[config.mk]
export PLATFORM = asap7
export DESIGN_NAME = bw_mac_accum_flat
export DESIGN_NICKNAME = d
export VERILOG_FILES = /design/src/rtl/bw_mac_accum_if.sv /design/src/rtl/bw_mac_accum.sv /design/src/flat_wrapper.sv
export SDC_FILE = /design/constraint.sdc
export NUM_CORES = 1
export LEC_CHECK = 0
export BUFFER_PORTS_ARGS = -buffer_cell BUFx3_ASAP7_75t_R
export CAP_MARGIN = 10
export CELL_PAD_IN_SITES_DETAIL_PLACEMENT = 0
export CELL_PAD_IN_SITES_GLOBAL_PLACEMENT = 2
export CORE_MARGIN = 1
export CORE_UTILIZATION = 40
export CORNER = BC
export CTS_CLUSTER_SIZE = 12
export DETAILED_ROUTE_END_ITERATION = 6
export GPL_ROUTABILITY_DRIVEN = 0
export HOLD_SLACK_MARGIN = 6.0
export PLACE_DENSITY = 0.8
export SETUP_SLACK_MARGIN = 20.0
export SLEW_MARGIN = 40
export SYNTH_ARGS = -nofsm -noshare
export SYNTH_HDL_FRONTEND = slang
export SYNTH_SLANG_ARGS = --single-unit
[constraint.sdc]
# times in ps, capacitances in fF
create_clock -name clk -period 470 [get_ports clk]
set_input_delay 70.5 -clock clk [delete_from_list [all_inputs] [get_ports clk]]
set_output_delay 70.5 -clock clk [all_outputs]
set_load 2 [all_outputs]
[src/rtl/bw_mac_accum_if.sv]
// Operand-in / result-out handshake bundle for bw_mac_accum.
// The slave modport is the accumulator; the master modport is whoever feeds it and consumes its results.
interface bw_mac_accum_if #(
    parameter int ACC_W = 16
);
    logic             in_valid;
    logic             in_ready;
    logic [4:0]       a;
    logic [3:0]       b;
    logic             out_valid;
    logic             out_ready;
    logic [ACC_W-1:0] acc_out;
    logic             sat_flag;

    modport master (
        output in_valid, a, b, out_ready,
        input  in_ready, out_valid, acc_out, sat_flag
    );

    modport slave (
        input  in_valid, a, b, out_ready,
        output in_ready, out_valid, acc_out, sat_flag
    );
endinterface

[src/rtl/bw_mac_accum.sv]
// Signed 5x4 Baugh-Wooley multiply-accumulate. It sums N_TERMS products into a saturating
// ACC_W-bit accumulator and then holds the sum on a valid/ready output until it is taken.
module bw_mac_accum #(
    parameter int ACC_W   = 16,
    parameter int N_TERMS = 8
) (
    input  logic              clk,
    input  logic              rst_n,
    input  logic              clr,
    bw_mac_accum_if.slave     bus,
    output logic              busy
);
    typedef enum logic [1:0] {IDLE, ACCUM, DRAIN, DONE} state_t;

    localparam logic [7:0]       LAST_CNT = 8'(N_TERMS - 1);
    localparam logic [ACC_W-1:0] ACC_MAX  = {1'b0, {(ACC_W-1){1'b1}}};
    localparam logic [ACC_W-1:0] ACC_MIN  = {1'b1, {(ACC_W-1){1'b0}}};

    // Baugh-Wooley array: the negative-weight partial products are inverted, and their
    // correction terms fold into the constant 2^8 + 2^4 + 2^3 (mod 2^9).
    function automatic logic [8:0] multiplier5x4(input logic [4:0] ma, input logic [3:0] mb);
        logic [8:0] p;
        p = 9'h118;
        for (int i = 0; i < 4; i++)
            for (int j = 0; j < 3; j++)
                p = p + ({8'd0, ma[i] & mb[j]} << (i + j));
        for (int j = 0; j < 3; j++)
            p = p + ({8'd0, ~(ma[4] & mb[j])} << (4 + j));
        for (int i = 0; i < 4; i++)
            p = p + ({8'd0, ~(ma[i] & mb[3])} << (3 + i));
        p = p + ({8'd0, ma[4] & mb[3]} << 7);
        return p;
    endfunction

    state_t           state, next_state;
    logic             in_ready, out_valid;
    logic             accept, done_xfer;
    logic             s1_v, s2_v;
    logic [4:0]       s1_a;
    logic [3:0]       s1_b;
    logic [8:0]       prod;
    logic [ACC_W-1:0] p_ext, s2_p;
    logic [ACC_W-1:0] acc, acc_next;
    logic [ACC_W:0]   sum_wide;
    logic             ovf;
    logic [7:0]       count;
    logic             sat_q;

    assign accept    = bus.in_valid && in_ready;
    assign done_xfer = (state == DONE) && bus.out_ready;

    assign prod  = multiplier5x4(s1_a, s1_b);
    assign p_ext = {{(ACC_W-9){prod[8]}}, prod};

    // One guard bit: overflow shows up as the top two bits of the sum disagreeing.
    assign sum_wide = {acc[ACC_W-1], acc} + {s2_p[ACC_W-1], s2_p};
    assign ovf      = sum_wide[ACC_W] != sum_wide[ACC_W-1];
    assign acc_next = !ovf ? sum_wide[ACC_W-1:0] : (sum_wide[ACC_W] ? ACC_MIN : ACC_MAX);

    // NOTE: sequential state uses <= so every register samples the pre-edge values.
    always_ff @(posedge clk or negedge rst_n) begin
        if (!rst_n) state <= IDLE;
        else        state <= next_state;
    end

    // NOTE: next_state is defaulted first so no path through the case infers a latch.
    always_comb begin
        next_state = state;
        unique case (state)
            IDLE, ACCUM: if (accept) next_state = (count == LAST_CNT) ? DRAIN : ACCUM;
            DRAIN:       if (!s1_v && !s2_v) next_state = DONE;
            DONE:        if (bus.out_ready) next_state = IDLE;
            default:     next_state = IDLE;
        endcase
        if (clr) next_state = IDLE;
    end

    always_comb begin
        in_ready  = rst_n && ((state == IDLE) || (state == ACCUM));
        out_valid = (state == DONE);
        busy      = (state != IDLE);
    end

    assign bus.in_ready  = in_ready;
    assign bus.out_valid = out_valid;
    assign bus.acc_out   = acc;
    assign bus.sat_flag  = sat_q;

    always_ff @(posedge clk or negedge rst_n) begin
        if (!rst_n) begin
            s1_v  <= 1'b0;
            s2_v  <= 1'b0;
            acc   <= '0;
            count <= '0;
            sat_q <= 1'b0;
        end else if (clr) begin
            s1_v  <= 1'b0;
            s2_v  <= 1'b0;
            acc   <= '0;
            count <= '0;
            sat_q <= 1'b0;
        end else begin
            s1_v <= accept;
            s2_v <= s1_v;
            if (done_xfer) begin
                acc   <= '0;
                count <= '0;
                sat_q <= 1'b0;
            end else begin
                if (s2_v) begin
                    acc <= acc_next;
                    if (ovf) sat_q <= 1'b1;
                end
                if (accept) count <= count + 8'd1;
            end
        end
    end

    // NOTE: operand and product registers carry no reset; their valid bits gate every use.
    always_ff @(posedge clk) begin
        if (accept) begin
            s1_a <= bus.a;
            s1_b <= bus.b;
        end
        if (s1_v) s2_p <= p_ext;
    end
endmodule
[src/flat_wrapper.sv]
// flat-port wrapper written by rule: the top's interface ports become plain ports
module bw_mac_accum_flat 
#(
    parameter int ACC_W   = 16,
    parameter int N_TERMS = 8
)
  (clk, rst_n, clr, busy, bus_in_valid, bus_a, bus_b, bus_out_ready, bus_in_ready, bus_out_valid, bus_acc_out, bus_sat_flag);
  bw_mac_accum_if #(.ACC_W(ACC_W)) bus_i ();
  input  logic clk;
  input  logic rst_n;
  input  logic clr;
  output logic busy;
  input wire logic [$bits(bus_i.in_valid)-1:0] bus_in_valid;
  input wire logic [$bits(bus_i.a)-1:0] bus_a;
  input wire logic [$bits(bus_i.b)-1:0] bus_b;
  input wire logic [$bits(bus_i.out_ready)-1:0] bus_out_ready;
  output wire logic [$bits(bus_i.in_ready)-1:0] bus_in_ready;
  output wire logic [$bits(bus_i.out_valid)-1:0] bus_out_valid;
  output wire logic [$bits(bus_i.acc_out)-1:0] bus_acc_out;
  output wire logic [$bits(bus_i.sat_flag)-1:0] bus_sat_flag;
  assign bus_i.in_valid = bus_in_valid;
  assign bus_i.a = bus_a;
  assign bus_i.b = bus_b;
  assign bus_i.out_ready = bus_out_ready;
  assign bus_in_ready = bus_i.in_ready;
  assign bus_out_valid = bus_i.out_valid;
  assign bus_acc_out = bus_i.acc_out;
  assign bus_sat_flag = bus_i.sat_flag;
  bw_mac_accum #(.ACC_W(ACC_W), .N_TERMS(N_TERMS)) u_core (.clk(clk), .rst_n(rst_n), .clr(clr), .bus(bus_i), .busy(busy));
endmodule
## After elaboration in Yosys (flattened, before gate mapping)

Cells that the tools add are included.

| storage, ports and cells | value |
|---|---|
| bits in registers | 47 |
| logic and storage cells | 101 |
| bits of input ports | 14 |

| cells by class | value |
|---|---|
| add/sub/neg operators | 22 |
| mux-type cells | 20 |
| reduce and logical (&&, ||, !) cells | 15 |
| eq/ne operators | 8 |
| bitwise logic cells | 27 |

Operators by type and width:

| operator | number |
|---|---|
| $mux W16 | 5 |
| $add A9 B4 Y9 | 4 |
| $add A9 B5 Y9 | 4 |
| $add A9 B3 Y9 | 3 |
| $add A9 B6 Y9 | 3 |
| $mux W8 | 3 |
| $and A1 B1 Y1 | 20 |
| $add A9 B2 Y9 | 2 |
| $add A9 B7 Y9 | 2 |
| $add A16 B9 Y17 | 1 |
| $mux W2 | 5 |
| $add A9 B1 Y9 const A | 1 |
| $add A9 B8 Y9 | 1 |
| $reduce_bool A3 Y1 | 3 |
| $add A8 B1 Y8 const B | 1 |
| $eq A8 B3 Y1 const B | 1 |
| $not A1 Y1 | 7 |
| $mux W1 | 6 |
| $ne A3 B2 Y1 const B | 2 |
| $pmux W2 S3 | 1 |
| $eq A2 B2 Y1 const B | 2 |
| $logic_and A1 B1 Y1 | 4 |
| $ne A3 B3 Y1 const B | 1 |
| $reduce_and A3 Y1 | 1 |
| other kinds (8) | 9 |

## Depth between registers and ports, before layout

Gate-level depths: netlist of run 1.

| logic depth | value |
|---|---|
| word-level depth | 21 |
| gate-level depth with buffers | 16 |

## Least setup slack after synthesis of run 1

OpenSTA, ideal clock, no wires.

| timing | value |
|---|---|
| kind | reg2reg |
| from | register u_core.acc[1], in the netlist u_core.bus.acc_out[1] |
| to | register u_core.acc[5], in the netlist u_core.bus.acc_out[5] |
| buffers on the path | 1 |
| cell stages (with the launch flop) | 16 |
| data required time | 464.3 ps |
| setup slack | 84.2 ps |
| setup time | 5.7 ps |
| arrival time | 380.1 ps |
| path through | DFFASRHQNx1 -> OA211x2 -> OR3x1 -> OA211x2 -> OR3x1 -> AND5x1 -> OA21x2 -> AO21x1 -> FAx1 -> OR2x2 -> INVx1 -> OR3x1 -> BUFx3 -> OA21x2 -> NOR2x1 -> OR3x1 |

| between the ends | value |
|---|---|
| longest elaborated chain between the ends | 6 |
| elaborated cells on any way between the ends | 7 |
| those cells by class | add/sub (1); eq/ne (1); mux (5) |

RTL lines:

| what | line | RTL |
|---|---|---|
| start: declaration | bw_mac_accum.sv:43 | `logic [ACC_W-1:0] acc, acc_next;` |
| start signal: assignment | bw_mac_accum.sv:111 | `acc <= acc_next;` |
| $add A16 B9 Y17 (*) | bw_mac_accum.sv:56 | `assign sum_wide = {acc[ACC_W-1], acc} + {s2_p[ACC_W-1], s2_p};` |
| $mux W16 or $ne A1 B1 Y1 (tied branches) | bw_mac_accum.sv:58, bw_mac_accum.sv:57 |  |
| $mux W16 (*) | bw_mac_accum.sv:58 | `assign acc_next = !ovf ? sum_wide[ACC_W-1:0] : (sum_wide[ACC_W] ? ACC_MIN : ACC_MAX);` |
| $mux W16 (*) | bw_mac_accum.sv:110 | `if (s2_v) begin` |
| $mux W16 (*) | bw_mac_accum.sv:105 | `if (done_xfer) begin` |
| $mux W16 (*) | bw_mac_accum.sv:96 | `end else if (clr) begin` |

Every way passes the cells marked *; elsewhere a longest branch is shown, timed or not. The select of a mux whose other input is x is not followed.
A chain may end at the register's enable or synchronous reset.

## Worst setup path in the final report of run 1

Same ends and word-level chain as after synthesis.

==> out/qor.csv, run 1 <==
stage,metric,value,unit
clock_tree,Clock Tree Buf Depth,2,
placed_design,pre-CTS WS,43.48,ps
power,switching pwr,0.2725,mW
yosys,Synthesis Warnings,1,
power,Clock Power Share,14.5,%
power,cell-internal power,0.3992,mW
power,Net Sw Frac,40.56,%
clock_tree,Root Buffer Master,BUFx4,
yosys,top-count cell post-synth,INVx1,
route,via count,3564,
route,ANT nets after route,0,
power,leakage power,33.80,nW
run_status,status,"complete, no violations",
floorplanning,Die X,13.33,um
route,DRT M2 WL,418,um
global_routing,largest net degree at the start of global routing,32,
floorplanning,I/O pins,34,
critical_path,R2R Path End,u_core.bus.acc_out[5]$_DFFE_PN0P_,
cells_and_area,n_diodes,0,
clock_tree,worst skew pair latency,45,ps
floorplanning,Initial Utilization,41.10,%
clock_tree,clock-pin slew on the worst setup and hold paths,22,ps
sta,setup TNS,0,ps
route,DRT Pass-1 Iters,3,
global_routing,first-pass GRT wire length,1623,um
clock_tree,Post-CTS Setup Inserts,0,
critical_path,Setup CP Type,reg2reg,
yosys,area of the mapped netlist,51.35,um^2
critical_path,worst path required time,510,ps
yosys,Synth Flop Type,DFFASRHQNx1,
yosys,Synth top area share,21.41,%
route,DR vias/cell,6.737,
critical_path,startpoint types,register,
clock_tree,CTS HTree Levels,2,
sta,maximum clock rate,2298,MHz
critical_path,"reg-to-reg slack, setup",35,ps
yosys,"flops & latches, synth",47,
yosys,Cell variety after synth,44,
sta,final slew viol count,0,
clock_tree,CTS Buf Count,5,
sta,Final Cycle Share,92.59,%
cells_and_area,share of layout cells above drive strength 1,32.89,%
critical_path,reg2reg start,u_core.bus.acc_out[1]$_DFFE_PN0P_,
floorplanning,Std-Cell Rows,41,
sta,RSZ-0062 raised after global routing,no,
sta,Slew headroom,67.55,%
critical_path,worst reg2reg path depth,14,
route,drt drc,0,
global_routing,remaining global-route overflow,0,
cells_and_area,Syn-to-layout area delta,10.90,%
cells_and_area,Final Net Count,469,
critical_path,CP Max Fanout,11,
yosys,Syn Area/Cell,0.1284,um^2
worst_hold_path,Hold WC Path Type,in2async,
sta,Tmin final,435.2,ps
clock_tree,CTS tree,done,
route,M3 wire length,493,um
sta,setup violators final,0,
placed_design,I/O Buffers,33,
clock_tree,clk sinks,47,
global_routing,overall routing resource usage,6.994,%
sta,Worst Max-Slew Pin Slew,103.8,ps
floorplanning,die footprint,177.7,um^2
sta,Final WS setup,34.82,ps
power,PwrDens,11790,mW/mm^2
power,Max VDD drop,0.003747,V
yosys,Synth async-reset ratio,61.70,%
yosys,Yosys top cell by area,DFFASRHQNx1,
route,routed wl M4,59,um
global_routing,vias in the first global route,3439,
sta,final hold vios,0,
power,sequential share of power,30.8,%
yosys,"Seq/Total Area, Yosys",31.63,%
critical_path,arrival time worst endpoint,476,ps
placed_design,DP HPWL,729.1,um
sta,Clock Skews,3.382,ps
yosys,synth cell count leaders,"INVx1 (44), AO21x1 (30), DFFASRHQNx1 (29)",
power,combinational share of power,54.7,%
yosys,top post-synthesis cells by area,"DFFASRHQNx1 (21%), DFFHQNx1 (10%), AO21x1 (5.1%), OR3x1 (4.8%), XNOR2x2 (4.7%)",
clock_tree,PostCTS Resize Cnt,0,
flow_run,maxcap violations,0,
route,Routed wire per std cell,1.866,um
critical_path,Worst Setup End Kind,register,
route,Initial DRC Count,70,
route,Total Wirelength,987,um
yosys,Syn Inst Count,400,
clock_tree,Post-CTS Hold Fix Bufs,0,
floorplanning,height of the die,13.33,um
floorplanning,Core Footprint,124.9,um^2
## cells in the final DEF (no fill, tap or decap), types with 10 or more instances in the layout
cell,instances
OA21x2,16
AND3x1,14
AO21x1,30
OAI21x1,12
INVx1,44
BUFx3,36
OR3x1,28
XNOR2x2,15
DFFHQNx1,18
XOR2x2,10
AND2x2,18
TIEHIx1,29
NAND2x1,23
DFFASRHQNx1,29
OR2x2,16
NOR2x1,27
## layout make-up
cell class	count	area, um^2
Multi-Input combinational cell	282	31.00
Inverter	45	1.983
Tie cell	29	1.268
Clock buffer	6	0.7436
Tap cell	82	2.391
Clock inverter	2	0.1750
Timing Repair Buffer	36	3.149
Fill cell	663	67.99
Sequential cell	47	16.24
## kinds of logic after synthesis
logic type	share of synthesized area, %
AOI/OAI and AO/OA	20.22
xor gates and xnor gates	8.830
adders and majority gates	5.111
buffers and inverters	7.922
DFF	31.63
other	0.08518
and+or+nand+nor	26.21
## worst max-delay path, cell delays in order, from the launching register on
cell and delay, ps:
DFFASRHQNx1 56, OA211x2 34, OR3x1 25, OA211x2 30, OR3x1 23, AO21x1 15, OR3x1 20, AO21x1 18
FAx1 56, OR2x2 30, INVx1 7, OR3x1 51, OA21x2 31, NOR2x1 7, OR3x1 21
## power groups by stage
stage               sequential [mW]  combinational, mW  clock [mW]
finish                        0.207              0.367      0.0973
floorplan                     0.183              0.359           0
detailed placement            0.212              0.367           0
global route                  0.211              0.384       0.105
CTS                           0.208              0.368       0.100
global placement              0.212              0.367           0
## state kept, by name (all words and copies together) (netlist names)
name / flops
u_core.s2_p: 9
u_core.s1_b: 4
u_core.s1_a: 5
u_core.bus.acc_out: 16
u_core.s2_v: 1
u_core.count: 8
u_core.bus.sat_flag: 1
u_core.state: 2
u_core.s1_v: 1
## worst max path at each step
stage / slack [ps] / from / cells past startpoint / end
floorplan: 84 / u_core.bus.acc_out[1]$_DFFE_PN0P_ / 15 / u_core.bus.acc_out[5]$_DFFE_PN0P_
global placement: 51 / u_core.bus.acc_out[1]$_DFFE_PN0P_ / 14 / u_core.bus.acc_out[5]$_DFFE_PN0P_
detailed placement: 43 / u_core.bus.acc_out[1]$_DFFE_PN0P_ / 14 / u_core.bus.acc_out[5]$_DFFE_PN0P_
CTS: 38 / u_core.bus.acc_out[1]$_DFFE_PN0P_ / 14 / u_core.bus.acc_out[5]$_DFFE_PN0P_
global route: 23 / u_core.bus.acc_out[1]$_DFFE_PN0P_ / 14 / u_core.bus.acc_out[5]$_DFFE_PN0P_
finish: 35 / u_core.bus.acc_out[1]$_DFFE_PN0P_ / 14 / u_core.bus.acc_out[5]$_DFFE_PN0P_
## per-stage QoR
stage / total power [mW] / cell area [um^2] / hold slack [ps] / instances / util, %
3_5_place_dp: 0.5796 / 56.03 / 39.92 / 521 / 44.85
6_report: 0.6717 / 56.95 / 28.47 / 529 / 45.58
2_1_floorplan: 0.5425 / 52.58 / 38.16 / 428 / -
3_3_place_gp: 0.5784 / 56.03 / 40.17 / 521 / 44.85
5_1_grt: 0.6997 / 56.95 / 27.83 / 529 / 45.58
4_1_cts: 0.6766 / 56.95 / 29.58 / 529 / 45.58
## layer usage
metal | up-vias | track usage, % | part of all wire [%]
M1 | 1391 | - | -
M5 | 0 | 1.345 | 1.5
M2 | 2034 | 16.20 | 42
M7 | - | 0 | 0
M4 | 23 | 2.439 | 6.0
M6 | 0 | 0 | 0
M3 | 116 | 14.17 | 50
No activity file was read; power rests on OpenSTA's default activity.
==> inputs of run 2 (changes only) <==
--- a/config.mk
+++ b/config.mk
@@ -17,7 +17,7 @@
 export GPL_ROUTABILITY_DRIVEN = 0
 export HOLD_SLACK_MARGIN = 6.0
 export PLACE_DENSITY = 0.8
-export SETUP_SLACK_MARGIN = 20.0
+export SETUP_SLACK_MARGIN = 40.0
 export SLEW_MARGIN = 40
 export SYNTH_ARGS = -nofsm -noshare
 export SYNTH_HDL_FRONTEND = slang
==> run 2 against run 1 <==
  * Flip-flop and latch count stayed put
  * Routed wire length is 0.10% lower
  * Global-route usage stayed put
  * Sequential share of layout area is 0.051 points lower
  * Power is 0.46% higher
  * Cell area is 0.18% higher
  * Critical path depth is 1 lower
  * Die area stayed put
  * Largest power group unchanged
  * Critical endpoint is now u_core.bus.acc_out[13]$_DFFE_PN0P_
  * Clock-buffer cell count stayed put
  * Non-clock buffer count is 1 higher
  * Clock skew is 0.065 ps lower
  * Clock power hardly changed
==> out/qor.csv, run 2 (synthesized netlist as in run 1, its figures left out) <==
stage,metric,value,unit,change
floorplanning,Initial Utilization,41.10,%,unchanged
floorplanning,Core Footprint,124.9,um^2,unchanged
route,Total Wirelength,986,um,-0.10%
sta,Clock Skews,3.317,ps,-0.06455 ps
route,Initial DRC Count,88,,+26%
sta,Final Cycle Share,87.85,%,-4.7 points
route,routed wl M4,63,um,+6.8%
clock_tree,CTS tree,done,,
cells_and_area,post-route non-filler standard cell count,530,,+0.19%
clock_tree,clk sinks,47,,unchanged
floorplanning,Die X,13.33,um,unchanged
critical_path,Setup CP Type,reg2reg,,
route,DRT M2 WL,417,um,-0.24%
clock_tree,Root Buffer Master,BUFx4,,
sta,setup TNS,0,ps,unchanged
sta,RSZ-0062 raised after global routing,no,,
clock_tree,clock-pin slew on the worst setup and hold paths,22,ps,about the same
critical_path,Worst Setup End Kind,register,,
cells_and_area,Final Net Count,470,,+0.21%
critical_path,startpoint types,register,,
route,via count,3545,,-0.53%
sta,final slew viol count,0,,unchanged
power,PwrDens,11830,mW/mm^2,+0.28%
cells_and_area,share of layout cells above drive strength 1,33.26,%,+0.37 points
sta,maximum clock rate,2422,MHz,+5.4%
floorplanning,I/O pins,34,,unchanged
critical_path,crit path cell chain,OA211x2 -> OR3x1 -> OA211x2 -> OR3x1 -> AO21x1 -> OR3x1 -> AO21x1 -> FAx1 -> OR2x2 -> AND3x1 -> AND4x1 -> AO21x1 -> AO221x1,,
cells_and_area,# fillers,667,,+0.60%
global_routing,vias in the first global route,3439,,unchanged
clock_tree,CTS HTree Levels,2,,unchanged
route,drt drc,0,,unchanged
critical_path,worst path required time,503,ps,-8 ps
sta,Slew headroom,68.36,%,+0.81 points
critical_path,critical path's largest stage delay,56,ps,about the same
cells_and_area,"commonest non-fill, non-tap cell in the layout",INVx1,,
cells_and_area,max reg flops,16,,unchanged
run_status,status,"complete, no violations",,
flow_run,maxcap violations,0,,unchanged
clock_tree,CTS Buf Count,5,,unchanged
route,ANT nets after route,0,,unchanged
floorplanning,die footprint,177.7,um^2,unchanged
route,M3 wire length,490,um,-0.61%
cells_and_area,Syn-to-layout area delta,11.10,%,
critical_path,Worst Path Buf+Inv,0,,-1
placed_design,I/O Buffers,33,,unchanged
critical_path,CP Max Fanout,15,,+4
clock_tree,Post-CTS Hold Fix Bufs,0,,unchanged
route,DR vias/cell,6.689,,-0.72%
global_routing,overall routing resource usage,6.994,%,unchanged
sta,final hold vios,0,,unchanged
cells_and_area,n_diodes,0,,unchanged
floorplanning,height of the die,13.33,um,unchanged
placed_design,DP HPWL,729.1,um,unchanged
route,Routed wire per std cell,1.860,um,-0.29%
clock_tree,Clock Tree Buf Depth,2,,unchanged
route,DRT Pass-1 Iters,4,,+1
sta,Worst Max-Slew Pin Slew,101.2,ps,-2.594 ps
power,Max VDD drop,0.003754,V,+0.18%
placed_design,placed cell count,521,,unchanged
cells_and_area,most frequent cells in the layout,"INVx1 (44), BUFx3 (37), AO21x1 (30), DFFASRHQNx1 (29), TIEHIx1 (29)",,
critical_path,arrival time worst endpoint,446,ps,-30 ps
critical_path,CP max stage cell,DFFASRHQNx1,,
worst_hold_path,Hold WC Path Type,in2async,,
critical_path,"CP delay by family, top",simple AND/OR/NAND/NOR gates,,
global_routing,remaining global-route overflow,0,,unchanged
power,leakage power,33.90,nW,+0.30%
floorplanning,Std-Cell Rows,41,,unchanged
sta,setup violators final,0,,unchanged
global_routing,first-pass GRT wire length,1623,um,unchanged
clock_tree,worst skew pair latency,45,ps,about the same
global_routing,largest net degree at the start of global routing,32,,unchanged
sta,Tmin final,412.9,ps,-22.29 ps
route,highest routed layer,M5,,
[run 2: cell count changes in the layout (fill, tap and decap cells not counted)]
cell	delta
BUFx3	+1
OR3x1	-1
OR3x2	+1
[run 2: final timing paths]
check / cells past startpoint / startpoint / to / slack, ps
worst max-delay path: 13 / u_core.bus.acc_out[1]$_DFFE_PN0P_ / u_core.bus.acc_out[13]$_DFFE_PN0P_ / 57
worst min-delay path: 1 / rst_n / u_core.bus.acc_out[11]$_DFFE_PN0P_ / 29
worst max register to register: 13 / u_core.bus.acc_out[1]$_DFFE_PN0P_ / u_core.bus.acc_out[13]$_DFFE_PN0P_ / 57
worst min register to register: 1 / u_core.bus.sat_flag$_DFFE_PN0P_ / u_core.bus.sat_flag$_DFFE_PN0P_ / 40
max in group asynchronous: 1 / rst_n / u_core.s1_v$_DFF_PN0_ / 419
min in group clk: 2 / clr / u_core.s2_v$_DFF_PN0_ / 34
[run 2: layout make-up]
type                       instances  area [um^2]  area share [%]
multi-input combinational        282        31.01           54.36
sequential                        47        16.24           28.47
timing repair buffer              37        3.237           5.673
tap                               82        2.391           4.191
inverter                          45        1.983           3.476
tie                               29        1.268           2.223
clock buffer                       6       0.7436           1.303
clock inverter                     2       0.1750          0.3067
[run 2: power by group]
part           internal [mW]  switching (mW)  leakage (nW)  total, mW
registers              0.155          0.0526          5.71      0.207
logic                  0.205           0.166          27.4      0.370
clock network         0.0427          0.0546         0.739     0.0974
[run 2: metrics by stage]
stage               util (%)  total power, mW  hold WS [ps]  worst slack [ps]  cell area [um^2]
floorplan                  -           0.5425         38.16             84.18             52.58
global placement       44.85           0.5784         40.17             51.11             56.03
detailed placement     44.85           0.5796         39.92             43.48             56.03
CTS                    45.59           0.6766         29.58             53.59             56.96
global route           45.66           0.7031         27.83             45.13             57.05
finish                 45.66           0.6748         28.96             57.11             57.05
[run 2: per-layer routing]
layer / GRT usage, % / up-vias
M6: 0 / 0
M5: 1.345 / 0
M3: 14.17 / 118
M2: 16.20 / 2015
M7: 0 / -
M4: 2.439 / 19
M1: - / 1393
[run 2: repair_timing]
item                                    4_1_cts  5_1_grt
resized for setup                             1        0
endpoints found under the setup margin        1        1
pin swaps                                     0        1
setup buffers                                 0        1
[run 2: worst reg2reg max path: cells and delay by family (launching register included)]
kind                       cells  stage delay [ps]
adders and majority gates      1               45
AOI/OAI and AO/OA              6              125
and+or+nand+nor                6              176
DFF                            1               56
